===== src/rtl/dmem_arbiter_if.sv =====
// Requester-side bus shared by the core and debug ports of dmem_arbiter.
// The master modport is the requester; the slave modport is the arbiter.
interface dmem_arbiter_if #(
    parameter int ADDR_W = 32
);
    logic              req;
    logic              we;
    logic [ADDR_W-1:0] addr;
    logic [31:0]       wdata;
    logic              gnt;
    logic              stall;
    logic              rvalid;
    logic [31:0]       rdata;
    logic              err;

    modport master (
        output req, we, addr, wdata,
        input  gnt, stall, rvalid, rdata, err
    );

    modport slave (
        input  req, we, addr, wdata,
        output gnt, stall, rvalid, rdata, err
    );
endinterface


===== src/rtl/dmem_arbiter.sv =====
// Shares one combinational-read DMEM between the core load/store path and a
// debug/DMA master: 0-cycle grant, registered response one cycle later.
//
// last      | meaning
// ----------+------------------------------------------------
// LAST_IDLE | nobody was granted in the previous cycle
// LAST_CORE | core owned the memory in the previous cycle
// LAST_DBG  | debug owned the memory in the previous cycle
module dmem_arbiter #(
    parameter int MAX_WAIT = 4,
    parameter int ADDR_W   = 32
) (
    input  logic              clk,
    input  logic              rst_n,
    dmem_arbiter_if.slave     core_if,
    dmem_arbiter_if.slave     dbg_if,
    input  logic              dbg_lock,
    output logic [ADDR_W-1:0] mem_addr,
    output logic [31:0]       mem_wdata,
    output logic              mem_MemRW,
    input  logic [31:0]       mem_rdata
);
    localparam int CNT_W = $clog2(MAX_WAIT + 1);
    localparam logic [CNT_W-1:0] WAIT_SAT = CNT_W'(MAX_WAIT);

    localparam logic [1:0] LAST_IDLE = 2'd0;
    localparam logic [1:0] LAST_CORE = 2'd1;
    localparam logic [1:0] LAST_DBG  = 2'd2;

    logic [1:0]       last_q, last_d;
    logic [CNT_W-1:0] wait_cnt_q, wait_cnt_d;
    logic             core_rvalid_q, core_rvalid_d;
    logic [31:0]      core_rdata_q, core_rdata_d;
    logic             core_err_q, core_err_d;
    logic             dbg_rvalid_q, dbg_rvalid_d;
    logic [31:0]      dbg_rdata_q, dbg_rdata_d;
    logic             dbg_err_q, dbg_err_d;

    logic              core_gnt, dbg_gnt;
    logic              sel_we, aligned;
    logic [ADDR_W-1:0] sel_addr;
    logic [31:0]       sel_wdata, load_data;

    // rst_n is active-high despite its name; grants are suppressed while it is set.
    always_comb begin
        core_gnt = 1'b0;
        dbg_gnt  = 1'b0;
        if (!rst_n) begin
            if (core_if.req && !dbg_if.req) begin
                core_gnt = 1'b1;
            end else if (!core_if.req && dbg_if.req) begin
                dbg_gnt = 1'b1;
            end else if (core_if.req && dbg_if.req) begin
                if (wait_cnt_q == WAIT_SAT) begin
                    core_gnt = 1'b1;
                end else if (dbg_lock && (last_q == LAST_DBG)) begin
                    dbg_gnt = 1'b1;
                end else if (last_q == LAST_CORE) begin
                    dbg_gnt = 1'b1;
                end else begin
                    core_gnt = 1'b1;
                end
            end
        end
    end

    always_comb begin
        sel_we    = 1'b0;
        sel_addr  = '0;
        sel_wdata = '0;
        if (core_gnt) begin
            sel_we    = core_if.we;
            sel_addr  = core_if.addr;
            sel_wdata = core_if.wdata;
        end else if (dbg_gnt) begin
            sel_we    = dbg_if.we;
            sel_addr  = dbg_if.addr;
            sel_wdata = dbg_if.wdata;
        end
        aligned   = (sel_addr[1:0] == 2'b00);
        mem_addr  = sel_addr;
        mem_wdata = sel_wdata;
        // Misaligned stores are accepted and flagged, but never reach the array.
        mem_MemRW = sel_we & aligned;
        load_data = (!sel_we && aligned) ? mem_rdata : 32'h0;
    end

    always_comb begin
        last_d = LAST_IDLE;
        if (core_gnt) begin
            last_d = LAST_CORE;
        end else if (dbg_gnt) begin
            last_d = LAST_DBG;
        end

        wait_cnt_d = '0;
        if (core_if.req && !core_gnt) begin
            wait_cnt_d = (wait_cnt_q == WAIT_SAT) ? wait_cnt_q : wait_cnt_q + CNT_W'(1);
        end

        core_rvalid_d = core_gnt;
        core_rdata_d  = core_gnt ? load_data : 32'h0;
        core_err_d    = core_gnt & ~aligned;
        dbg_rvalid_d  = dbg_gnt;
        dbg_rdata_d   = dbg_gnt ? load_data : 32'h0;
        dbg_err_d     = dbg_gnt & ~aligned;
    end

    always_ff @(posedge clk) begin
        if (rst_n) begin
            last_q        <= LAST_DBG;
            wait_cnt_q    <= '0;
            core_rvalid_q <= 1'b0;
            core_rdata_q  <= 32'h0;
            core_err_q    <= 1'b0;
            dbg_rvalid_q  <= 1'b0;
            dbg_rdata_q   <= 32'h0;
            dbg_err_q     <= 1'b0;
        end else begin
            last_q        <= last_d;
            wait_cnt_q    <= wait_cnt_d;
            core_rvalid_q <= core_rvalid_d;
            core_rdata_q  <= core_rdata_d;
            core_err_q    <= core_err_d;
            dbg_rvalid_q  <= dbg_rvalid_d;
            dbg_rdata_q   <= dbg_rdata_d;
            dbg_err_q     <= dbg_err_d;
        end
    end

    assign core_if.gnt    = core_gnt;
    assign core_if.stall  = core_if.req & ~core_gnt;
    assign core_if.rvalid = core_rvalid_q;
    assign core_if.rdata  = core_rdata_q;
    assign core_if.err    = core_err_q;

    assign dbg_if.gnt     = dbg_gnt;
    assign dbg_if.stall   = dbg_if.req & ~dbg_gnt;
    assign dbg_if.rvalid  = dbg_rvalid_q;
    assign dbg_if.rdata   = dbg_rdata_q;
    assign dbg_if.err     = dbg_err_q;
endmodule


===== src/flat_wrapper.sv =====
// flat-port wrapper written by rule: the top's interface ports become plain ports
module dmem_arbiter_flat 
#(
    parameter int MAX_WAIT = 4,
    parameter int ADDR_W   = 32
)
  (clk, rst_n, dbg_lock, mem_addr, mem_wdata, mem_MemRW, mem_rdata, core_if_req, core_if_we, core_if_addr, core_if_wdata, core_if_gnt, core_if_stall, core_if_rvalid, core_if_rdata, core_if_err, dbg_if_req, dbg_if_we, dbg_if_addr, dbg_if_wdata, dbg_if_gnt, dbg_if_stall, dbg_if_rvalid, dbg_if_rdata, dbg_if_err);
  dmem_arbiter_if #(.ADDR_W(ADDR_W)) core_if_i ();
  dmem_arbiter_if #(.ADDR_W(ADDR_W)) dbg_if_i ();
  input  logic clk;
  input  logic rst_n;
  input  logic dbg_lock;
  output logic [ADDR_W-1:0] mem_addr;
  output logic [31:0] mem_wdata;
  output logic mem_MemRW;
  input  logic [31:0] mem_rdata;
  input wire logic [$bits(core_if_i.req)-1:0] core_if_req;
  input wire logic [$bits(core_if_i.we)-1:0] core_if_we;
  input wire logic [$bits(core_if_i.addr)-1:0] core_if_addr;
  input wire logic [$bits(core_if_i.wdata)-1:0] core_if_wdata;
  output wire logic [$bits(core_if_i.gnt)-1:0] core_if_gnt;
  output wire logic [$bits(core_if_i.stall)-1:0] core_if_stall;
  output wire logic [$bits(core_if_i.rvalid)-1:0] core_if_rvalid;
  output wire logic [$bits(core_if_i.rdata)-1:0] core_if_rdata;
  output wire logic [$bits(core_if_i.err)-1:0] core_if_err;
  input wire logic [$bits(dbg_if_i.req)-1:0] dbg_if_req;
  input wire logic [$bits(dbg_if_i.we)-1:0] dbg_if_we;
  input wire logic [$bits(dbg_if_i.addr)-1:0] dbg_if_addr;
  input wire logic [$bits(dbg_if_i.wdata)-1:0] dbg_if_wdata;
  output wire logic [$bits(dbg_if_i.gnt)-1:0] dbg_if_gnt;
  output wire logic [$bits(dbg_if_i.stall)-1:0] dbg_if_stall;
  output wire logic [$bits(dbg_if_i.rvalid)-1:0] dbg_if_rvalid;
  output wire logic [$bits(dbg_if_i.rdata)-1:0] dbg_if_rdata;
  output wire logic [$bits(dbg_if_i.err)-1:0] dbg_if_err;
  assign core_if_i.req = core_if_req;
  assign core_if_i.we = core_if_we;
  assign core_if_i.addr = core_if_addr;
  assign core_if_i.wdata = core_if_wdata;
  assign core_if_gnt = core_if_i.gnt;
  assign core_if_stall = core_if_i.stall;
  assign core_if_rvalid = core_if_i.rvalid;
  assign core_if_rdata = core_if_i.rdata;
  assign core_if_err = core_if_i.err;
  assign dbg_if_i.req = dbg_if_req;
  assign dbg_if_i.we = dbg_if_we;
  assign dbg_if_i.addr = dbg_if_addr;
  assign dbg_if_i.wdata = dbg_if_wdata;
  assign dbg_if_gnt = dbg_if_i.gnt;
  assign dbg_if_stall = dbg_if_i.stall;
  assign dbg_if_rvalid = dbg_if_i.rvalid;
  assign dbg_if_rdata = dbg_if_i.rdata;
  assign dbg_if_err = dbg_if_i.err;
  dmem_arbiter #(.MAX_WAIT(MAX_WAIT), .ADDR_W(ADDR_W)) u_core (.clk(clk), .rst_n(rst_n), .core_if(core_if_i), .dbg_if(dbg_if_i), .dbg_lock(dbg_lock), .mem_addr(mem_addr), .mem_wdata(mem_wdata), .mem_MemRW(mem_MemRW), .mem_rdata(mem_rdata));
endmodule

===== config.mk =====
export PLATFORM = asap7
export DESIGN_NAME = dmem_arbiter_flat
export DESIGN_NICKNAME = d
export VERILOG_FILES = /design/src/rtl/dmem_arbiter_if.sv /design/src/rtl/dmem_arbiter.sv /design/src/flat_wrapper.sv
export SDC_FILE = /design/constraint.sdc
export NUM_CORES = 1
export LEC_CHECK = 0
export ABC_AREA = 1
export BUFFER_PORTS_ARGS = -buffer_cell BUFx2_ASAP7_75t_R
export CAP_MARGIN = 30
export CORE_MARGIN = 2
export CORE_UTILIZATION = 42
export CORNER = TC
export CTS_CLUSTER_SIZE = 8
export DETAILED_ROUTE_END_ITERATION = 16
export GPL_TIMING_DRIVEN = 0
export PLACE_DENSITY = 0.91
export REMOVE_ABC_BUFFERS = 1
export SYNTH_ARGS = -nofsm -noshare
export SYNTH_HDL_FRONTEND = slang
export SYNTH_SLANG_ARGS = --single-unit

===== constraint.sdc =====
# times in ps, capacitances in fF
create_clock -name clk -period 352 [get_ports clk]
set_input_delay 17.6 -clock clk [delete_from_list [all_inputs] [get_ports clk]]
set_output_delay 17.6 -clock clk [all_outputs]
set_load 5 [all_outputs]

# Yosys cells after proc, flatten, opt, wreduce, memory -nomap -nowiden
# Index checks and enable logic that the tools add are counted.
[word_totals]
in_bits = 167
elab_cells = 58
out_inout_bits = 137
ff_bits = 73
[op_classes]
n_eq_ne = 3
muxes = 23
n_addsub = 1
n_bitwise = 9
reduce_logical = 14
[ops]
columns = ["op", "count"]
rows = [
  ["32-bit 2-to-1 mux", 5],
  ["1-bit 2-to-1 mux", 16],
  ["1-bit logical AND", 6],
  ["2-bit OR reduction", 3],
  ["1-bit bitwise AND", 5],
  ["1-bit logical NOT", 4],
  ["2-bit 2-to-1 mux", 2],
  ["1-bit NOT", 4],
  ["3-bit by 1-bit adder with 3-bit output, second input constant", 1],
  ["3-bit == test, second input constant", 1],
  ["2-bit by 1-bit == test with 1-bit output, second input constant", 1],
  ["2-bit == test, second input constant", 1],
  ["2-bit logical NOT", 1],
]

# Depth between registers and ports, before layout
# Gate-level depths: netlist of run 1.
[logic_depth]
ltp_word = 13
depth_mapped = 10

# Worst setup path after synthesis of run 1
# OpenSTA, ideal clock, no wires.
[synth_path]
path_type = "register -> output"
startpoint = "reg u_core.wait_cnt_q[0]"
endpoint = "out mem_MemRW"
stages_incl_launch_ff = 11
t_arrival_ps = 292.8
setup_slack_ps = 41.6
cell_sequence = "DFFHQNx1 > NAND2x1 > OAI21x1 > NOR2x1 > AOI21x1 > NAND2x1 > NAND2x2 > NOR2x2 > BUFx12f > INVx1 > NOR2x1"
[synth_between]
elab_chain_cells = 10
[synth_lines]
columns = ["item", "line", "source"]
rows = [
  ["start: declaration", "dmem_arbiter.sv:31", "logic [CNT_W-1:0] wait_cnt_q, wait_cnt_d;"],
  ["start signal: assignment", "dmem_arbiter.sv:121", "wait_cnt_q <= wait_cnt_d;"],
  ["3-bit == test (*)", "dmem_arbiter.sv:54", "if (wait_cnt_q == WAIT_SAT) begin"],
  ["1-bit 2-to-1 mux", "dmem_arbiter.sv:54", ""],
  ["1-bit 2-to-1 mux", "dmem_arbiter.sv:53", "end else if (core_if.req && dbg_if.req) begin"],
  ["1-bit 2-to-1 mux", "dmem_arbiter.sv:51", "end else if (!core_if.req && dbg_if.req) begin"],
  ["1-bit 2-to-1 mux", "dmem_arbiter.sv:49", "if (core_if.req && !dbg_if.req) begin"],
  ["1-bit 2-to-1 mux", "dmem_arbiter.sv:48", "if (!rst_n) begin"],
  ["32-bit 2-to-1 mux", "dmem_arbiter.sv:75", "end else if (dbg_gnt) begin"],
  ["32-bit 2-to-1 mux (*)", "dmem_arbiter.sv:71", "if (core_gnt) begin"],
  ["named net mem_addr[0]", "flat_wrapper.sv:13", "output logic [ADDR_W-1:0] mem_addr;"],
  ["2-bit logical NOT (*)", "dmem_arbiter.sv:80", "aligned = (sel_addr[1:0] == 2'b00);"],
  ["1-bit bitwise AND (*)", "dmem_arbiter.sv:84", "mem_MemRW = sel_we & aligned;"],
  ["end: declaration", "flat_wrapper.sv:15", "output logic mem_MemRW;"],
]
# The timed path passes the listed nets; every way through them passes the cells marked *.

# Worst setup path after layout of run 1
[layout_path]
startpoint = "reg u_core.last_q[0]"
endpoint = "out mem_MemRW"
[layout_between]
elab_chain_cells = 12
[layout_lines]
columns = ["item", "line", "source"]
rows = [
  ["start: declaration", "dmem_arbiter.sv:30", "logic [1:0] last_q, last_d;"],
  ["start signal: assignment", "dmem_arbiter.sv:120", "last_q <= last_d;"],
  ["2-bit by 1-bit == test with 1-bit output / 2-bit == test (equally long branches)", "dmem_arbiter.sv:58, dmem_arbiter.sv:56", ""],
  ["1-bit 2-to-1 mux / 1-bit logical AND (equally long branches)", "dmem_arbiter.sv:58, dmem_arbiter.sv:56", ""],
  ["1-bit 2-to-1 mux", "dmem_arbiter.sv:56", "end else if (dbg_lock && (last_q == LAST_DBG)) begin"],
  ["1-bit 2-to-1 mux", "dmem_arbiter.sv:54", ""],
  ["1-bit 2-to-1 mux", "dmem_arbiter.sv:53", ""],
  ["1-bit 2-to-1 mux", "dmem_arbiter.sv:51", ""],
  ["1-bit 2-to-1 mux", "dmem_arbiter.sv:49", ""],
  ["1-bit 2-to-1 mux", "dmem_arbiter.sv:48", ""],
  ["32-bit 2-to-1 mux", "dmem_arbiter.sv:75", ""],
  ["32-bit 2-to-1 mux", "dmem_arbiter.sv:71", ""],
  ["2-bit logical NOT", "dmem_arbiter.sv:80", ""],
  ["1-bit bitwise AND (*)", "dmem_arbiter.sv:84", ""],
]
# Mark *: on every way between the ends. The rest lies on a longest branch, timed or not.

==> implementation parameters, run 1 <==
Parameter                              Value

Critical path
  Kind of capture point of the worst setup path ... output pin
  Worst EP arrival ... 332 ps
  WP data required ... roughly 330 ps
  Cells along the critical path ... BUFx3 -> AOI21x1 -> NOR2x1 -> AOI21x1 -> BUFx6f -> BUFx12f -> NAND2x2 -> NAND2x2 -> NOR2x2 -> INVx2 -> NOR2x1 -> BUFx3
  Setup Crit Path Kind ... flop to output pin
  CP max stage delay ... ~59 ps
  Kind of start point of the critical path ... flop
  Slowest CP cell ... DFFHQNx1_ASAP7_75t_R
  Crit-path max FO ... 7

STA
  Setup violations, final ... 0
  Max Slew Vio Count ... 0
  Worst clock skew on the final layout ... 4.44 ps
  Period minus WS final ... ~350 ps
  RSZ-0062 raised after global routing ... true
  Final worst path period share ... slightly below 100%
  Max transition margin ... between 30% and 40%
  Fmax ... roughly 2.9 GHz
  Hold violation total from the final report ... 0
  Slew at the pin closest to its max-slew limit ... around 220 ps
  Final setup TNS ... 0 ps

Status
  Status ... complete, no violations

Clock tree
  Total number of clock tree sinks ... 72
  Clk Tree Root Cell ... BUFx4_ASAP7_75t_R
  Count of H-tree levels built during CTS ... 3
  Max Root-Sink Buffers ... 2
  Clock latency of the later-clocked register in the worst-skew pair ... 63 ps
  Cts bufs inserted ... 9
  CTS clk-pin slew, worst paths ... about 24 ps
  TritonCTS clock tree ... built

Power and ir drop
  Fraction of power consumed by combinational cells ... 33.8%
  Switching component of the power ... ~0.00022 W
  Share of total power in the clock network ... approximately 30%
  PnR Total Power ... 0.000693 W
  Cell internal pwr ... between 0.0004 and 0.0005 W
  Highest ir drop seen on vdd ... roughly 5.3 mV
  Leakage power ... 78.0 nW
  Sequential share of power ... 37.0%
  Switch share ... around a third
  Cell area power density ... 8220 nW/um2

Cells and area
  Proportion of layout cells with a drive suffix above 1 ... roughly three fifths
  Count of filler cells inserted in the layout ... between 400 and 500
  Final standard cell utilization of the core ... between 70% and 80%
  Final-stage net count ... just over 900
  Final cell count without fillers ... roughly 850
  Synth-to-layout area growth ... 72.8%
  Antenna Diode Count ... 0
  Final instance area ... around 84 um2

Drt
  Remaining antenna violation count ... 0
  Total routed wirelength ... between 2000 and 2500 um
  Avg WL per Cell ... between 2 and 3 um
  Vias after detailed routing ... 5,550
  Initial detailed-routing violation count ... 140
  Routed via count divided by cell count ... ~6.6
  Number of iterations in the first detailed-routing pass ... 4
  DRC ... 0

Yosys
  Main synth FF type ... DFFHQNx1_ASAP7_75t_R
  Post-synth top area share ... 43.0%
  Mapped Area ... 48.8 um2
  Mean instance size in the synthesized netlist ... between 0.1 and 0.15 um2
  Yosys cell types ... 20
  Most frequent cells after synthesis ... INVx1_ASAP7_75t_R (73), DFFHQNx1_ASAP7_75t_R (72), NOR2x1_ASAP7_75t_R (69)
  Synth async-reset ratio ... 0%
  Number of instances in the synthesized netlist ... 369
  Ranking of synthesized cells by area ... DFFHQNx1_ASAP7_75t_R (43%), AO32x1_ASAP7_75t_R (15%), NOR2x1_ASAP7_75t_R (12%)
  Biggest area consumer among synthesized cells ... DFFHQNx1_ASAP7_75t_R
  Number of warnings reported in the yosys synthesis log ... 1
  Most frequent cell after synthesis ... INVx1_ASAP7_75t_R
  Sequential cell area fraction in the yosys report ... between 40 and 50%
  Count of state elements after synthesis ... about 70

Floorplanning
  Total die area ... 218 um2
  Die height ... roughly 15 um
  Core Footprint ... ~110 um2
  Number of standard-cell rows in the floorplan ... 39
  Total I/O pin count ... roughly 300
  Die X-Extent ... 14.8 um
  Initial core utilization ... about 43%

Global route
  Maximum number of pins on one net before global-route repair ... 67
  Global-route wire length before repair ... 3140 um
  GRT Residual Overflow ... 0
  Total track usage ... around 12%
  Number of global-route vias before repair ... about 5.4k

Placement
  Placer congestion estimate ... between 0.7 and 0.8
  Placed cell count ... around 730
  Post-placement cell area ... between 70 and 80 um2
  Buffers on Ports ... ~300
  DP Wirelength ... 1730 um

Hold path
  Worst hold-check path type ... input pin to flop

Flow run
  Number of violations of the max-capacitance limit ... 0
==> final timing paths <==
path | slack, ps | depth (start not counted) | from | to
min | 1 | 4 | mem_rdata[8] | u_core.core_if.rdata[8]
max reg2reg | 9 | 12 | u_core.last_q[0] | u_core.dbg_if.rdata[21]
max | 2 | 12 | u_core.last_q[0] | mem_MemRW
min reg2reg | 80 | 2 | u_core.wait_cnt_q[0] | u_core.wait_cnt_q[0]
==> power groups by stage <==
stage,combinational [W],clock (W),sequential [W]
global placement,0.000186,0,0.000266
finish,0.000234,0.000203,0.000256
CTS,0.000222,0.000204,0.000256
floorplan,0.000113,0,0.000266
global route,0.000241,0.000211,0.000256
detailed placement,0.000193,0,0.000267
==> final cells by class <==
cell class / instances / area (um2) / share of cell area (%)
clock buffers: 13 / 2.03 / 2.41
clock inverters: 2 / 0.175 / 0.208
inverters: 73 / 3.40 / 4.03
multi-input cells: 193 / 22.8 / 27.1
flip-flops and latches: 72 / 21.0 / 24.9
well taps: 78 / 2.27 / 2.70
repair buffers: 414 / 32.5 / 38.6
==> layout by cell type (no fill, tap or decap), types with 2 or more instances in the layout <==
| master | n |
|---|---|
| AND2x2_ASAP7_75t_R | 6 |
| AO32x1_ASAP7_75t_R | 62 |
| AOI21x1_ASAP7_75t_R | 4 |
| BUFx2_ASAP7_75t_R | 343 |
| BUFx24_ASAP7_75t_R | 2 |
| BUFx3_ASAP7_75t_R | 52 |
| BUFx4_ASAP7_75t_R | 10 |
| BUFx4f_ASAP7_75t_R | 6 |
| BUFx6f_ASAP7_75t_R | 10 |
| DFFHQNx1_ASAP7_75t_R | 72 |
| INVx1_ASAP7_75t_R | 70 |
| NAND2x1_ASAP7_75t_R | 3 |
| NAND2x2_ASAP7_75t_R | 4 |
| NAND3x1_ASAP7_75t_R | 27 |
| NAND3x2_ASAP7_75t_R | 7 |
| NOR2x1_ASAP7_75t_R | 69 |
| NOR2x2_ASAP7_75t_R | 2 |
| OAI21x1_ASAP7_75t_R | 3 |
==> metal layers <==
metal / part of all wire [%] / global-route usage [%] / routed length, um
M7: 0 / 0 / 0
M6: 0 / 0 / 0
M5: 8.9 / 5.98 / 205
M4: 23 / 12.9 / 521
M3: 45 / 23.9 / 1040
M2: 24 / 16.9 / 546
==> kinds of logic (layout without fill, tap and decap cells) <==
group | Yosys count | in the layout | synth area share (%)
AO/OA/AOI/OAI | 69 | 71 | 16.5
XOR/XNOR | 1 | 1 | 0.329
buffers and inverters | 107 | 502 | 13.1
flip-flops | 72 | 72 | 43.0
AND/OR/NAND/NOR | 120 | 121 | 27.0
==> repair_timing <==
action / 4_1_cts / 5_1_grt
hold endpoints to repair: 67 / 8
gates cloned: 6 / 1
pin swaps: 9 / 9
gates resized for setup: 22 / 39
setup endpoints to repair: 110 / 60
setup buffers: 24 / 8
hold buffers: 63 / 5
==> critical path, delay by kind of cell (launching register included) <==
family | cells | cell delay (ps)
AOI/OAI and AO/OA | 2 | 37
buffers and inverters | 5 | 100
DFF | 1 | 59
and+or+nand+nor | 5 | 68
==> registers in the layout (all words and copies together), names as in the netlist <==
register and flops:
u_core.dbg_if.rdata 32, u_core.dbg_if.rvalid 1, u_core.core_if.rdata 32, u_core.last_q 2, u_core.wait_cnt_q 3, u_core.dbg_if.err 1
u_core.core_if.err 1
==> per-stage QoR <==
step           hold WS, ps  worst slack [ps]
2_1_floorplan         14.3              -220
3_3_place_gp          40.4              -290
3_5_place_dp          41.2              -130
4_1_cts            0.00944             -2.71
5_1_grt              0.358             -10.1
6_report              1.21              2.00
Note: power is estimated with default switching activity, not from simulation.
==> inputs of run 2 (changes only) <==
==> constraint.sdc (replaced) <==
# times in ps, capacitances in fF
create_clock -name clk -period 400 [get_ports clk]
set_input_delay 20 -clock clk [delete_from_list [all_inputs] [get_ports clk]]
set_output_delay 20 -clock clk [all_outputs]
set_load 5 [all_outputs]
==> run 2 against run 1 <==
Sequential power is 12% lower. Clock-buffer cell count stayed put. Die area stayed put. Critical path type unchanged. Core utilization is 5.1 points lower. Non-clock buffer count is 49 lower. Flip-flop and latch count stayed put. Via count is 6.9% lower. Combinational power is 22% lower. Routed wire length is 8.0% lower.
==> implementation parameters, run 2 (synthesized netlist as in run 1, its figures left out) <==
Parameter                              Value

Power and ir drop
  Fraction of power consumed by combinational cells ... 31.2% (-2.6 points)
  Switch share ... 32.0% (-0.30 points)
  Switching component of the power ... 0.000187 W (-16%)
  Leakage power ... 70.1 nW (-10%)
  Share of total power in the clock network ... 30.2% (+1.0 points)
  PnR Total Power ... 0.000585 W (-16%)
  Sequential share of power ... 38.5% (+1.5 points)
  Highest ir drop seen on vdd ... 4.25 mV (-19%)
  Cell area power density ... 7450 nW/um2 (-9.4%)
  Cell internal pwr ... 0.000398 W (-15%)

Critical path
  Bufs and invs on worst path ... 4 (-1)
  Slowest CP cell ... DFFHQNx1_ASAP7_75t_R
  Kind of start point of the critical path ... flop
  Critical Path Source ... u_core.last_q[0]
  Kind of capture point of the worst setup path ... output pin
  WP data required ... 380 ps (+46 ps)
  Crit-path max FO ... 18 (+11)
  CP max stage delay ... 66 ps (+7 ps)
  Worst path top cell family by delay ... buffers and inverters
  Depth of the most critical reg-to-reg path ... 11 (-1)
  Cells along the critical path ... NAND2x1 -> OAI21x1 -> BUFx3 -> OAI21x1 -> BUFx6f -> AND2x2 -> AOI22x1 -> BUFx6f -> NOR2x1 -> BUFx2
  Setup Crit Path Kind ... flop to output pin
  Worst EP arrival ... 366 ps (+34 ps)
  Slack of the worst reg-to-reg path ... 16 ps (+7 ps)
  R2r endpoint ... u_core.dbg_if.rdata[30]
  Worst reg2reg startpoint ... u_core.last_q[0]

Flow run
  Number of violations of the max-capacitance limit ... 0 (unchanged)

Drt
  Routed via count divided by cell count ... 6.49 (-1.2%)
  Vias after detailed routing ... 5,167 (-6.9%)
  Initial detailed-routing violation count ... 170 (+21%)
  Number of iterations in the first detailed-routing pass ... 4 (unchanged)
  Avg WL per Cell ... 2.67 um (-2.4%)
  DRC ... 0 (unchanged)
  Remaining antenna violation count ... 0 (unchanged)
  Total routed wirelength ... 2130 um (-8.0%)

Cells and area
  Final cell count without fillers ... 796 (-5.8%)
  Synth-to-layout area growth ... 61.0%
  Commonest cells after routing, fill and taps aside ... BUFx2_ASAP7_75t_R (346), DFFHQNx1_ASAP7_75t_R (72), INVx1_ASAP7_75t_R (71)
  Area of combinational cells with multiple inputs ... 21.8 um2 (-4.5%)
  Area used by sequential logic in the layout ... 21.0 um2 (unchanged)
  Antenna Diode Count ... 0 (unchanged)
  Proportion of layout cells with a drive suffix above 1 ... 55.0% (-4.0 points)
  Most frequent standard cell in the layout excluding fill and tap cells ... BUFx2_ASAP7_75t_R
  Final-stage net count ... 881 (-5.3%)
  Count of filler cells inserted in the layout ... 470 (+9.3%)

Hold path
  Worst hold-check path type ... input pin to flop
  Cell depth of the worst min-delay path ... 4 (unchanged)
  Hold EP ... u_core.core_if.rdata[23]
  Start point of the worst hold path ... mem_rdata[23]

Clock tree
  Clk Tree Root Cell ... BUFx4_ASAP7_75t_R
  Count of H-tree levels built during CTS ... 3 (unchanged)
  Clock latency of the later-clocked register in the worst-skew pair ... 62 ps (about the same)
  Total number of clock tree sinks ... 72 (unchanged)
  CTS clk-pin slew, worst paths ... 23 ps (about the same)
  Max Root-Sink Buffers ... 2 (unchanged)
  Cts bufs inserted ... 9 (unchanged)
  TritonCTS clock tree ... built

Placement
  Buffers on Ports ... 303 (unchanged)
  Placer congestion estimate ... 0.723 (unchanged)
  Placed cell count ... 725 (unchanged)
  DP Wirelength ... 1730 um (unchanged)

Global route
  Maximum number of pins on one net before global-route repair ... 67 (unchanged)
  Number of global-route vias before repair ... 4,963 (-7.3%)
  GRT Residual Overflow ... 0 (unchanged)
  Total track usage ... 11.2% (-0.85 points)
  Global-route wire length before repair ... 2940 um (-6.6%)

STA
  Slew at the pin closest to its max-slew limit ... 218 ps (-2.90 ps)
  Worst clock skew on the final layout ... 3.82 ps (-0.624 ps)
  Period minus WS final ... between 300 and 400 ps
  Max transition margin ... 31.8% (+0.91 points)
  Final setup TNS ... 0 ps (unchanged)
  Max Slew Vio Count ... 0 (unchanged)
  Fmax ... 2.59 GHz
  Setup violations, final ... 0 (unchanged)
  Final worst path period share ... a little over nine tenths
  Hold violation total from the final report ... 0 (unchanged)

Floorplanning
  Die height ... 14.8 um (unchanged)
  Initial core utilization ... 43.3% (unchanged)
  Total die area ... 218 um2 (unchanged)
  Total I/O pin count ... 304 (unchanged)
  Core Footprint ... 113 um2 (unchanged)
  Die X-Extent ... 14.8 um (unchanged)
  Number of standard-cell rows in the floorplan ... 39 (unchanged)

Status
  Status ... complete, no violations
[run 2: power by group through the flow]
stage                     logic (W)  registers (W)  clock network [W]
after global placement     0.000164       0.000234                  0
after CTS                  0.000181       0.000226           0.000179
after floorplan           0.0000994       0.000234                  0
after detailed placement   0.000170       0.000235                  0
final                      0.000183       0.000226           0.000177
after global routing       0.000189       0.000226           0.000185
[run 2: area by class of cell]
class | count | share of cell area (%)
timing repair buffer | 365 | 35.3
multi-input combinational | 193 | 27.8
inverter | 73 | 4.46
sequential | 72 | 26.7
tap | 78 | 2.90
clock buffer | 13 | 2.58
clock inverter | 2 | 0.223
[run 2: per-layer routing]
metal,up-vias,track usage [%],part of all wire (%),wire length (um)
M2,2471,16.4,25,523
M5,0,6.02,9.5,202
M6,0,0,0,0
M4,172,12.7,24,507
M1,1928,-,-,-
M3,596,20.8,42,894
M7,-,0,0,0
[run 2: how the worst max path moves through the flow]
stage | end | depth (start not counted)
2_1_floorplan | u_core.core_if.rdata[0] | 7
3_3_place_gp | u_core.core_if.rdata[21] | 7
3_5_place_dp | mem_MemRW | 12
4_1_cts | mem_MemRW | 12
5_1_grt | mem_MemRW | 11
6_report | mem_MemRW | 10
[run 2: tightest hold or removal path, delay by kind of cell]
family                 cells  cell delay, ps
buffers and inverters      2              33
AND/OR/NAND/NOR            2              26
[run 2: timing repair]
item                                    in CTS  in global routing
setup buffers                                6                  5
hold endpoints to repair                    67                  5
hold buffers                                39                  4
gates resized for setup                      4                  4
cloned                                       3                  0
endpoints found under the setup margin      91                 13
pin swaps                                    4                  1
[run 2: metrics by stage]
stage	utilization, %	worst slack [ps]	hold WS, ps	area (um2)
after global placement	62.1	-242	42.8	69.9
final	69.8	13.7	2.36	78.5
after floorplan	-	-172	16.7	45.6
after CTS	69.0	0.0700	0.686	77.7
after detailed placement	63.7	-84.1	43.6	71.7
after global routing	69.8	-2.33	0.0979	78.5
